--- src/rtl/bram_rd_arbiter.sv ---
// Purpose : round-robin arbiter sharing one BRAM read-controller bus among NUM_REQ requesters.
// Latency : request trig to o_bram_trig/o_bram_addr 1 cycle; done/data forwarded combinationally.
// Backpressure: one transaction in flight; losers keep trig high until granted; the owner must drop trig before re-arbitration.
//
// Ports:
//   i_clk, i_rst               clock, synchronous active-high reset
//   i_req_trig / i_req_addr    per-requester level trig and address slice k = [k*ADDR_W +: ADDR_W]
//   o_req_done / o_req_data    done pulse to the granted requester, read data broadcast to all
//   o_bram_addr / o_bram_trig  registered request towards the BRAM read controller
//   i_bram_data / i_bram_done  response from the BRAM read controller
//   o_grant / o_busy           one-hot owner (0 when idle), busy in BUSY or RELEASE
module bram_rd_arbiter #(
    parameter int NUM_REQ = 2,
    parameter int ADDR_W  = 13,
    parameter int DATA_W  = 32
) (
    input  logic                      i_clk,
    input  logic                      i_rst,
    input  logic [NUM_REQ-1:0]        i_req_trig,
    input  logic [NUM_REQ*ADDR_W-1:0] i_req_addr,
    output logic [NUM_REQ-1:0]        o_req_done,
    output logic [DATA_W-1:0]         o_req_data,
    output logic [ADDR_W-1:0]         o_bram_addr,
    output logic                      o_bram_trig,
    input  logic [DATA_W-1:0]         i_bram_data,
    input  logic                      i_bram_done,
    output logic [NUM_REQ-1:0]        o_grant,
    output logic                      o_busy
);

    localparam int IDX_W = (NUM_REQ > 2) ? 2 : 1;

    typedef enum logic [1:0] {
        ST_IDLE,
        ST_BUSY,
        ST_RELEASE
    } state_t;

    state_t           state;
    state_t           state_nxt;
    logic [IDX_W-1:0] ptr;
    logic [IDX_W-1:0] owner;
    logic [IDX_W-1:0] win;
    logic [IDX_W-1:0] cand;
    logic [IDX_W-1:0] ptr_after_owner;
    logic             found;
    int               idx;

    // Winner = first active trig scanning from ptr upwards, wrapping at NUM_REQ.
    always_comb begin
        win   = ptr;
        found = 1'b0;
        idx   = 0;
        cand  = '0;
        for (int i = 0; i < NUM_REQ; i++) begin
            idx  = (int'(ptr) + i) % NUM_REQ;
            cand = idx[IDX_W-1:0];
            if (!found && i_req_trig[cand]) begin
                found = 1'b1;
                win   = cand;
            end
        end
    end

    assign ptr_after_owner = (int'(owner) == NUM_REQ - 1) ? '0 : owner + 1'b1;

    // Next state. RELEASE waits for the owner to drop its trig so a trig that is
    // still high from the finished transaction is never granted a second time.
    always_comb begin
        state_nxt = state;
        case (state)
            ST_IDLE:    if (|i_req_trig)         state_nxt = ST_BUSY;
            ST_BUSY:    if (i_bram_done)         state_nxt = ST_RELEASE;
            ST_RELEASE: if (!i_req_trig[owner])  state_nxt = ST_IDLE;
            default:                             state_nxt = ST_IDLE;
        endcase
    end

    always_ff @(posedge i_clk) begin
        if (i_rst) begin
            state <= ST_IDLE;
        end else begin
            state <= state_nxt;
        end
    end

    always_ff @(posedge i_clk) begin
        if (i_rst) begin
            ptr         <= '0;
            owner       <= '0;
            o_bram_trig <= 1'b0;
            o_bram_addr <= '0;
            o_grant     <= '0;
        end else begin
            case (state)
                ST_IDLE: begin
                    if (|i_req_trig) begin
                        owner       <= win;
                        o_grant     <= {{(NUM_REQ-1){1'b0}}, 1'b1} << win;
                        o_bram_addr <= i_req_addr[win*ADDR_W +: ADDR_W];
                        o_bram_trig <= 1'b1;
                    end
                end
                ST_BUSY: begin
                    // Owner dropping trig here is not an abort: the bus stays held
                    // until the controller answers.
                    if (i_bram_done) begin
                        o_bram_trig <= 1'b0;
                        ptr         <= ptr_after_owner;
                    end
                end
                ST_RELEASE: begin
                    if (!i_req_trig[owner]) begin
                        o_grant <= '0;
                    end
                end
                default: begin
                    o_bram_trig <= 1'b0;
                    o_grant     <= '0;
                end
            endcase
        end
    end

    // Done goes only to the owner and only while a transaction is in flight;
    // stray controller dones in IDLE/RELEASE are dropped.
    assign o_req_done = (state == ST_BUSY && i_bram_done) ? o_grant : '0;
    assign o_req_data = i_bram_data;
    assign o_busy     = (state != ST_IDLE);

endmodule

--- config.mk ---
export PLATFORM = ihp-sg13g2
export DESIGN_NAME = bram_rd_arbiter
export DESIGN_NICKNAME = d
export VERILOG_FILES = /design/src/rtl/bram_rd_arbiter.sv
export SDC_FILE = /design/constraint.sdc
export NUM_CORES = 1
export LEC_CHECK = 0
export BUFFER_PORTS_ARGS = -buffer_cell sg13g2_buf_2
export CAP_MARGIN = 10
export CELL_PAD_IN_SITES_DETAIL_PLACEMENT = 0
export CELL_PAD_IN_SITES_GLOBAL_PLACEMENT = 1
export CORE_MARGIN = 25
export CORE_UTILIZATION = 31
export CTS_CLUSTER_SIZE = 4
export DETAILED_ROUTE_END_ITERATION = 8
export PLACE_DENSITY = 0.88
export SYNTH_ARGS = -nofsm -noshare
export SYNTH_HDL_FRONTEND = slang
export SYNTH_SLANG_ARGS = --single-unit
--- constraint.sdc ---
create_clock -name i_clk -period 1.7 [get_ports i_clk]
set_clock_uncertainty 0.05 [all_clocks]
set_input_delay 0.34 -clock i_clk [delete_from_list [all_inputs] [get_ports i_clk]]
set_output_delay 0.34 -clock i_clk [all_outputs]
set_load 0.02 [all_outputs]
==> run_results.csv, run 1 <==
group,metric,value,unit
status,outcome,"complete, no violations",
timing,hold_viol,0,
worst_setup_path,crit_chain,"inv_1 -> nor2_1 -> and2_1 -> and2_1 -> buf_2",
clock_network,clock_sinks,20,
die,die-area,18040,sq um
die,start_util,33.22,%
clock_network,clock_path_buffers,2,
clock_network,postCtsSetupRepairBufs,0,
placed_design,port_buffers,49,
placed_design,placed_area,2466,sq um
clock_network,cts_tree,"built",
synth,synth_area,2203,sq um
worst_setup_path,cp_top_family,"simple AND/OR/NAND/NOR gates",
synth,synth_top_area_share,44.48,%
power_and_ir_drop,switching_power,0.0002380,W
synth,yosys-top-cells-area,"dfrbpq_1 (44%), buf_1 (11%), a221oi_1 (9.2%)",
synth,ys.flop_type,"dfrbpq_1",
synth,netlist_instances,149,
min_path,hp-class,"reg -> reg",
die,num_rows,21,
die,coreArea,6630,sq um
routing,ant_nets,0,
worst_setup_path,worst_setup_path_start_kind,"flop",
clock_network,cts_hold_buf,0,
power_and_ir_drop,p_sw_share,21.02,%
timing,max_freq,820.2,MHz
die,die_h,134.3,um
synth,post_synth.cell_area_avg,14.78,sq um
worst_setup_path,cp_num_buf_inv,2,
global_route,grt_max_degree,9,
placed_design,gp_congestion,0.5398,
die,die_w,134.3,um
worst_setup_path,regToRegSetupSlack,0.52,ns
clock_network,cts.clk_slew.worst_paths,0.04,ns
synth,ys_warn_count,1,
cells_and_area,fin_area,2538,sq um
power_and_ir_drop,fin_total_pwr,0.001132,W
global_route,grt_usage,3.739,%
cells_and_area,fillers,448,
timing,drv_fanout,0,
cells_and_area,nets,256,
power_and_ir_drop,clock_power_share,18.6,%
power_and_ir_drop,seq_power_share,63.3,%
clock_network,cts-root-buf,"buf_4",
synth,synth_largest_area_cell,"dfrbpq_1",
die,io_pins,114,
timing,rsz0062_at_grt,"no",
synth,synth_cell_type_count,22,
timing,slew_headroom,92.97,%
worst_setup_path,crit_arrival,0.83,ns
clock_network,cts.repair.resized,0,
cells_and_area,diodes,0,
timing,setup_viol,0,
global_route,grt.overflow.total,0,
clock_network,cts_buffers,5,
power_and_ir_drop,combPwrFrac,18.1,%
synth,yosysSeqAreaShare,44.48,%
clock_network,clk_latency,0.19,ns
worst_setup_path,crit_type,"reg -> out",
placed_design,place_hpwl,3928,um
worst_setup_path,max_stage_delay,0.20,ns
timing,layout_min_cycle_time,1.219,ns
global_route,grt_pass1_wl,7178,um
power_and_ir_drop,p_int,0.0008941,W
routing,drt_iter0_drc,19,
synth,synth_common_cells,"buf_1 (34), dfrbpq_1 (20), a21oi_1 (18)",
power_and_ir_drop,power_density,446.1,nW/um^2
power_and_ir_drop,p_leak,262.1,nW
routing,vias_per_cell,5.215,
synth,ys_ff_latch,20,
cells_and_area,drive_above_1_share,31.94,%
routing,vias,996,
timing,fin_crit_sh,71.72,%
global_route,antenna_found_initial,0,
die,taps,0,
timing,tns,0,ns
worst_setup_path,cpMaxStageDelayCell,"dfrbpq_1",
worst_setup_path,endpoint_kind,"output pin",
routing,wl,4702,um
worst_setup_path,path_common_cell,"and2_1",
power_and_ir_drop,vdd_drop_max,0.004702,V
worst_setup_path,worstPathRequired,1.31,ns
global_route,grt_pass1_vias,1111,
synth,yosysMostFrequentCell,"buf_1",
cells_and_area,area_delta_synth_final,15.24,%
clock_network,htreeDepth,2,
routing,dr.pass1.iters,4,
routing,drc_errors,0,
job,max_cap_viol_count,0,
routing,routedWlPerCell,24.62,um
worst_setup_path,cp_max_fo,4,
timing,drv_slew,0,
timing,worst_pin_slew,0.1764,ns
## worst paths after layout
kind / start / end / cells past startpoint
worst min register to register: o_bram_trig$_SDFFE_PP0P_ / o_bram_trig$_SDFFE_PP0P_ / 2
worst max register to register: state[1]$_SDFFE_PP0P_ / o_bram_addr[9]$_SDFFE_PP0P_ / 6
worst max-delay path: state[0]$_SDFFE_PP0P_ / o_req_done[1] / 5
worst min-delay path: o_bram_trig$_SDFFE_PP0P_ / o_bram_trig$_SDFFE_PP0P_ / 2
## state kept, by name (all words and copies together) (netlist names)
name,cells
owner,1
state,2
o_bram_addr,13
o_grant,2
o_bram_trig,1
ptr,1
## worst register-to-register path: cells and delay by family (launching register included)
| family | cells | stage delay (ns) |
|---|---|---|
| and+or+nand+nor | 2 | 0.28 |
| buffers and inverters | 2 | 0.29 |
| DFF | 1 | 0.22 |
| AOI/OAI and AO/OA | 2 | 0.18 |
## cells in the final DEF, fill, tap and decap left out
cell type  synthesis  routed
a21o_1             3       3
a21oi_1           18      18
a21oi_2            1       1
a221oi_1          14      14
and2_1             3       3
buf_1             34       9
buf_2              0      50
buf_4              2       5
dfrbpq_1          20      20
inv_1             16      16
mux2_1             1       1
nand2_1           15      15
nand2b_1           2       2
nand3_1            1       1
nand3b_1           1       1
nor2_1             5       5
nor2b_2            1       1
nor3_1             1       1
nor3_2             2       2
or2_1              1       1
or2_2              2       2
tiehi              1      20
## layer usage
layer	vias to the layer above	global-route usage [%]	routed length, um
Metal1	548	-	-
Metal2	434	8.941	2474
Metal3	14	6.257	2179
Metal4	0	0.05153	48
Metal5	-	0	0
## through the flow
| step | std cells | setup slack (ns) | hold WS [ns] | utilization [%] |
|---|---|---|---|---|
| 5_1_grt | 191 | 0.3712 | 0.2639 | 38.29 |
| 3_5_place_dp | 186 | 0.3155 | 0.2470 | 37.19 |
| 3_3_place_gp | 186 | 0.3448 | 0.2424 | 37.19 |
| 2_1_floorplan | 168 | 0.6538 | 0.2369 | - |
| 6_report | 191 | 0.4807 | 0.2556 | 38.29 |
| 4_1_cts | 191 | 0.4640 | 0.2598 | 38.29 |
## power by group through the flow
stage / Sequential (W) / Combinational [W] / Clock, W
final: 0.000717 / 0.000204 / 0.000211
after detailed placement: 0.000725 / 0.000208 / 0
after global routing: 0.000721 / 0.000232 / 0.000237
after global placement: 0.000723 / 0.000206 / 0
after CTS: 0.000718 / 0.000209 / 0.000218
after floorplan: 0.000746 / 0.000161 / 0
## area by class of cell
| cell class | instances | area (sq um) | share of cell area [%] |
|---|---|---|---|
| multi-input cells | 71 | 734.8 | 28.95 |
| flip-flops and latches | 20 | 979.8 | 38.60 |
| tie cells | 20 | 145.2 | 5.718 |
| repair buffers | 59 | 518.9 | 20.44 |
| clock buffers | 5 | 72.58 | 2.859 |
| inverters | 16 | 87.09 | 3.431 |
## cells by family (layout without fill, tap and decap cells)
group	after synthesis	in the layout	synth area share [%]
compound gates	36	36	19.03
buf+inv	57	80	21.83
flops	20	20	44.48
mux	1	1	0.8237
other cells	1	20	0.3295
simple gates	34	34	13.51
(Power assumes the default switching activity.)
==> run 2, diff against run 1 <==
CORE_UTILIZATION = 26   (was 31)
PLACE_DENSITY = 0.78   (was 0.88)
clock period = 1.1 ns   (was 1.7 ns; I/O delays follow)
==> run 2 against run 1 <==
  * Register-to-register slack worse by 0.44 ns
  * Via count is 0.20% lower
  * Combinational power is 69% higher
  * Cell area is 4.1% higher
  * First-iteration DRC count is 58% higher
==> run_results.csv, run 2 (synthesis results as in run 1) <==
group,metric,value,unit
min_path,hold_depth,2,
cells_and_area,reg_top3,"o_bram_addr: 13 flops, o_grant: 2 flops, state: 2 flops",
routing,wl,4835,um
worst_setup_path,max_stage_delay,0.21,ns
routing,drt_iter0_drc,30,
clock_network,cts.clk_slew.worst_paths,0.04,ns
min_path,holdPathEnd,"o_bram_trig$_SDFFE_PP0P_",
placed_design,port_buffers,49,
worst_setup_path,reg2reg_from,"state[1]$_SDFFE_PP0P_",
min_path,hold_start,"i_rst",
worst_setup_path,cp_top_family,"simple AND/OR/NAND/NOR gates",
cells_and_area,register_area,983.4,sq um
timing,layout_min_cycle_time,1.047,ns
die,die-area,20180,sq um
power_and_ir_drop,p_leak,339.4,nW
placed_design,place_ws,0.006282,ns
timing,slew_headroom,93.02,%
cells_and_area,fillers,547,
cells_and_area,diodes,0,
die,start_util,27.78,%
clock_network,cts_tree,"built",
routing,drc_errors,0,
die,num_rows,23,
routing,vias,994,
timing,setup_viol,0,
cells_and_area,area_delta_synth_final,19.93,%
routing,ant_nets,0,
die,die_w,142.0,um
routing,vias_per_cell,5.124,
routing,dr.pass1.iters,4,
worst_setup_path,crit_chain,"inv_4 -> nor2_2 -> and2_1 -> and2_1 -> buf_8",
power_and_ir_drop,power_density,673.2,nW/um^2
worst_setup_path,cp_num_buf_inv,2,
timing,fin_crit_sh,95.15,%
worst_setup_path,worst_setup_path_start_kind,"flop",
die,coreArea,7929,sq um
cells_and_area,drive_above_1_share,36.60,%
global_route,antenna_found_initial,0,
job,max_cap_viol_count,0,
cells_and_area,nets,259,
worst_setup_path,cpMaxStageDelayCell,"dfrbpq_2",
cells_and_area,multi_input_area,738.5,sq um
clock_network,cts-root-buf,"buf_4",
placed_design,gp_congestion,0.5264,
min_path,hp-class,"in -> reg",
timing,worst_pin_slew,0.1751,ns
worst_setup_path,crit_type,"reg -> out",
worst_setup_path,crit_arrival,0.78,ns
global_route,grt.overflow.total,0,
cells_and_area,largest_reg_flops,13,
cells_and_area,regMostFlops,"o_bram_addr",
clock_network,cts_buffers,5,
timing,rsz0062_at_grt,"yes",
clock_network,cts_hold_buf,0,
timing,timing.final.ws_setup,0.05339,ns
worst_setup_path,crit-reg2reg-capture,"o_bram_addr[11]$_SDFFE_PP0P_",
clock_network,clock_path_buffers,2,
worst_setup_path,endpoint_kind,"output pin",
die,die_h,142.0,um
placed_design,dp_cells,189,
timing,drv_fanout,0,
placed_design,place_hpwl,4112,um
cells_and_area,fin_area,2642,sq um
clock_network,clk_latency,0.19,ns
routing,routedWlPerCell,24.92,um
die,io_pins,114,
worst_setup_path,path_common_cell,"and2_1",
worst_setup_path,worstPathRequired,0.83,ns
power_and_ir_drop,vdd_drop_max,0.004280,V
clock_network,htreeDepth,2,
worst_setup_path,r2r_cells,4,
timing,max_freq,955.5,MHz
status,outcome,"complete, no violations",
global_route,grt_pass1_vias,1069,
placed_design,placed_area,2542,sq um
timing,hold_viol,0,
worst_setup_path,cp_max_fo,4,
timing,drv_slew,0,
cells_and_area,instances_no_fill,194,
global_route,grt_pass1_wl,6796,um
global_route,grt_max_degree,9,
timing,whs,0.1440,ns
worst_setup_path,regToRegSetupSlack,0.08,ns
die,taps,0,
global_route,grt_usage,3.224,%
clock_network,clock_sinks,20,
cells_and_area,final_cell_mix,"buf_2 (52), tiehi (20), a21oi_1 (18), dfrbpq_1 (18)",
cells_and_area,final_common_cell,"buf_2",
run 2: cell types whose count changed in the layout (fill, tap and decap cells not counted), sizes merged:
cell	previous run	this run
buf	64	67
run 2: power breakdown:
| group | total, W | internal, W | switching, W |
|---|---|---|---|
| combinational | 0.000345 | 0.000156 | 0.000189 |
| clock | 0.000324 | 0.000167 | 0.000156 |
| sequential | 0.00111 | 0.00108 | 0.0000270 |
| total | 0.00178 | 0.00141 | 0.000373 |
run 2: area by class of cell:
type                    count  share of cell area (%)
multi-input cells          71                   27.95
repair buffers             62                   23.08
clock buffers               5                   2.747
flip-flops and latches     20                   37.23
inverters                  16                   3.503
tie cells                  20                   5.494
run 2: how the worst max path moves through the flow:
stage / slack (ns) / cells after the start / endpoint / startpoint
finish: 0.05 / 5 / o_req_done[0] / state[0]$_SDFFE_PP0P_
global route: -0.02 / 5 / o_req_done[1] / state[0]$_SDFFE_PP0P_
CTS: 0.01 / 5 / o_req_done[1] / state[0]$_SDFFE_PP0P_
detailed placement: 0.006 / 6 / o_bram_addr[11]$_SDFFE_PP0P_ / i_req_trig[0]
global placement: 0.03 / 6 / o_bram_addr[0]$_SDFFE_PP0P_ / i_req_trig[1]
floorplan: 0.14 / 6 / o_grant[0]$_SDFFE_PP0P_ / state[1]$_SDFFE_PP0P_
run 2: what timing repair did:
action	4_1_cts	5_1_grt
setup buffers	0	1
pin swaps	0	2
setup endpoints to repair	2	6
hold endpoints to repair	0	0
resized for setup	2	4
run 2: metrics by stage:
step | power (W) | utilization [%] | TNS [ns]
after detailed placement | 0.001464 | 32.06 | 0
after CTS | 0.001790 | 32.95 | 0
after floorplan | 0.001402 | - | 0
after global placement | 0.001461 | 32.06 | 0
after global routing | 0.001861 | 33.32 | -0.03204
final | 0.001778 | 33.32 | 0
run 2: per-layer routing:
metal	wire (um)	track usage, %	part of all wire, %	vias up
Metal5	0	0	0	-
Metal4	19	0.1162	0.39	0
Metal3	2359	5.781	49	12
Metal2	2456	7.136	51	430
Metal1	-	-	-	552
==> run 3, diff against run 2 <==
MAX_ROUTING_LAYER = Metal4   (was default)
==> run 3 against run 2 <==
  * Fmax about the same
  * Non-clock buffer count is the same
  * Worst hold slack gained 0.0016 ns
  * First-iteration DRC count down 30%
  * Utilization is essentially flat
  * Die area is the same
  * Sequential cell count stayed put
  * Setup slack barely moved
  * Largest cell class unchanged
  * Routed wire length is essentially flat
  * Sequential share of layout area shrank 0.051 points
  * Cell area up 0.14%
  * Critical path depth stayed put
==> run_results.csv, run 3 (synthesis results as in run 1) <==
group,metric,value,unit
status,outcome,"complete, no violations",
worst_setup_path,cpMaxStageDelayCell,"dfrbpq_2",
cells_and_area,final_cell_mix,"buf_2 (54), tiehi (20), a21oi_1 (18), dfrbpq_1 (18)",
power_and_ir_drop,switching_power,0.0003723,W
timing,setup_viol,0,
min_path,hp-class,"in -> reg",
worst_setup_path,worstPathRequired,0.83,ns
die,die_w,142.0,um
routing,routedWlPerCell,24.91,um
worst_setup_path,endpoint_kind,"output pin",
power_and_ir_drop,fin_total_pwr,0.001780,W
global_route,grt_pass1_wl,6811,um
cells_and_area,instances_no_fill,194,
clock_network,clock_path_buffers,2,
clock_network,clk_latency,0.19,ns
cells_and_area,regMostFlops,"o_bram_addr",
timing,max_freq,955.2,MHz
global_route,busiest_layer,"Metal2",
worst_setup_path,cp_top_family,"simple AND/OR/NAND/NOR gates",
routing,drc_errors,0,
job,max_cap_viol_count,0,
clock_network,clock_sinks,20,
routing,dr.pass1.iters,3,
placed_design,dp_cells,189,
routing,drt_iter0_drc,21,
cells_and_area,reg_top3,"o_bram_addr: 13 flops, o_grant: 2 flops, state: 2 flops",
placed_design,gp_congestion,0.6535,
power_and_ir_drop,p_leak,338.8,nW
timing,drv_fanout,0,
routing,wl,4833,um
cells_and_area,largest_reg_flops,13,
timing,worst_pin_slew,0.1739,ns
clock_network,cts.clk_slew.worst_paths,0.04,ns
worst_setup_path,worstSetupEndpoint,"o_req_done[0]",
timing,slew_headroom,93.07,%
power_and_ir_drop,combPwrFrac,19.5,%
global_route,grt_util_metal2,7.206,%
global_route,grt_usage,4.492,%
global_route,grt_pass1_vias,1070,
worst_setup_path,crit-reg2reg-capture,"o_bram_trig$_SDFFE_PP0P_",
power_and_ir_drop,seq_power_share,62.3,%
placed_design,place_hpwl,4112,um
cells_and_area,diodes,0,
timing,rsz0062_at_grt,"yes",
worst_setup_path,r2r_cells,4,
worst_setup_path,crit_chain,"inv_4 -> nor2_2 -> and2_1 -> and2_1 -> buf_8",
routing,wl_metal2,2458,um
die,num_rows,23,
timing,layout_min_cycle_time,1.047,ns
power_and_ir_drop,p_sw_share,20.92,%
routing,wl_metal3,2359,um
worst_setup_path,crit_type,"reg -> out",
cells_and_area,nets,259,
die,taps,0,
power_and_ir_drop,clock_power_share,18.2,%
worst_setup_path,worst_setup_path_start_kind,"flop",
cells_and_area,area_delta_synth_final,20.10,%
routing,vias_per_cell,5.113,
worst_setup_path,cp.depth,5,
worst_setup_path,path_common_cell,"and2_1",
global_route,grt.overflow.total,0,
die,die_h,142.0,um
routing,vias,992,
clock_network,cts_buffers,5,
worst_setup_path,reg2reg_from,"state[1]$_SDFFE_PP0P_",
worst_setup_path,cp_num_buf_inv,2,
worst_setup_path,max_stage_delay,0.21,ns
global_route,grt_max_degree,9,
timing,hold_viol,0,
clock_network,cts-root-buf,"buf_4",
global_route,grt.metal4_usage,0.1162,%
die,die-area,20180,sq um
clock_network,cts_hold_buf,0,
worst_setup_path,regToRegSetupSlack,0.10,ns
clock_network,cts_tree,"built",
cells_and_area,final_common_cell,"buf_2",
cells_and_area,drive_above_1_share,37.63,%
power_and_ir_drop,vdd_drop_max,0.004281,V
die,start_util,27.78,%
power_and_ir_drop,power_density,672.9,nW/um^2
clock_network,htreeDepth,2,
worst_setup_path,cp_max_fo,4,
routing,ant_nets,0,
routing,metal4_length,15,um
worst_setup_path,cp-startpoint,"state[0]$_SDFFE_PP0P_",
timing,drv_slew,0,
global_route,antenna_found_initial,0,
power_and_ir_drop,p_int,0.001407,W
global_route,grt_util_metal3,5.763,%
timing,fin_crit_sh,95.18,%
die,coreArea,7929,sq um
placed_design,port_buffers,49,
die,io_pins,114,
worst_setup_path,crit_arrival,0.78,ns
==> run 3: cell count changes in the layout (fill, tap and decap cells not counted) <==
cell,delta
buf_2,+2
buf_1,-2
==> run 3: layout make-up <==
class	count	area, sq um
inverters	16	92.53
clock buffers	5	72.58
fillers	549	5284
repair buffers	62	613.3
multi-input cells	71	738.5
tie cells	20	145.2
flip-flops and latches	20	983.4
==> run 3: stage by stage <==
stage               TNS [ns]  cell area (sq um)  setup slack (ns)  util, %  hold WS, ns
CTS                        0               2613           0.01250    32.95       0.1445
floorplan                  0               2341            0.1375        -       0.2369
detailed placement         0               2542          0.006282    32.06       0.2458
finish                     0               2645           0.05305    33.36       0.1456
global placement           0               2542           0.03079    32.06       0.2434
global route        -0.03506               2645          -0.02187    33.36       0.1355
==> run 3: layer usage <==
layer	vias to the layer above	share of wire (%)
Metal1	552	-
Metal2	432	51
Metal3	8	49
Metal4	0	0.31
Metal5	-	0
==> run 3: worst min-delay path by stage <==
| stage | start | end | slack, ns | cells after the start |
|---|---|---|---|---|
| 3_3_place_gp | o_bram_addr[2]$_SDFFE_PP0P_ | o_bram_addr[2]$_SDFFE_PP0P_ | 0.24 | 2 |
| 4_1_cts | i_rst | o_bram_trig$_SDFFE_PP0P_ | 0.14 | 2 |
| 5_1_grt | i_rst | o_bram_trig$_SDFFE_PP0P_ | 0.14 | 2 |
| 3_5_place_dp | o_bram_addr[1]$_SDFFE_PP0P_ | o_bram_addr[1]$_SDFFE_PP0P_ | 0.25 | 2 |
| 2_1_floorplan | state[0]$_SDFFE_PP0P_ | o_bram_trig$_SDFFE_PP0P_ | 0.24 | 1 |
| 6_report | i_rst | o_bram_trig$_SDFFE_PP0P_ | 0.15 | 2 |
==> run 3: worst register-to-register path: stages, from the launching register on <==
cell and delay (ns):
dfrbpq_2 0.21, or2_2 0.15, or2_1 0.15, buf_2 0.13, a221oi_1 0.16
==> run 3: power groups by stage <==
stage / sequential (W) / combinational, W / clock, W
after CTS: 0.00111 / 0.000347 / 0.000334
final: 0.00111 / 0.000347 / 0.000323
after global placement: 0.00112 / 0.000346 / 0
after detailed placement: 0.00112 / 0.000347 / 0
after floorplan: 0.00115 / 0.000249 / 0
after global routing: 0.00112 / 0.000384 / 0.000365
==> run 3: repair_timing <==
action / CTS / global route
pin swaps: 0 / 2
endpoints found under the setup margin: 2 / 7
setup buffers: 0 / 1
resized for setup: 2 / 6
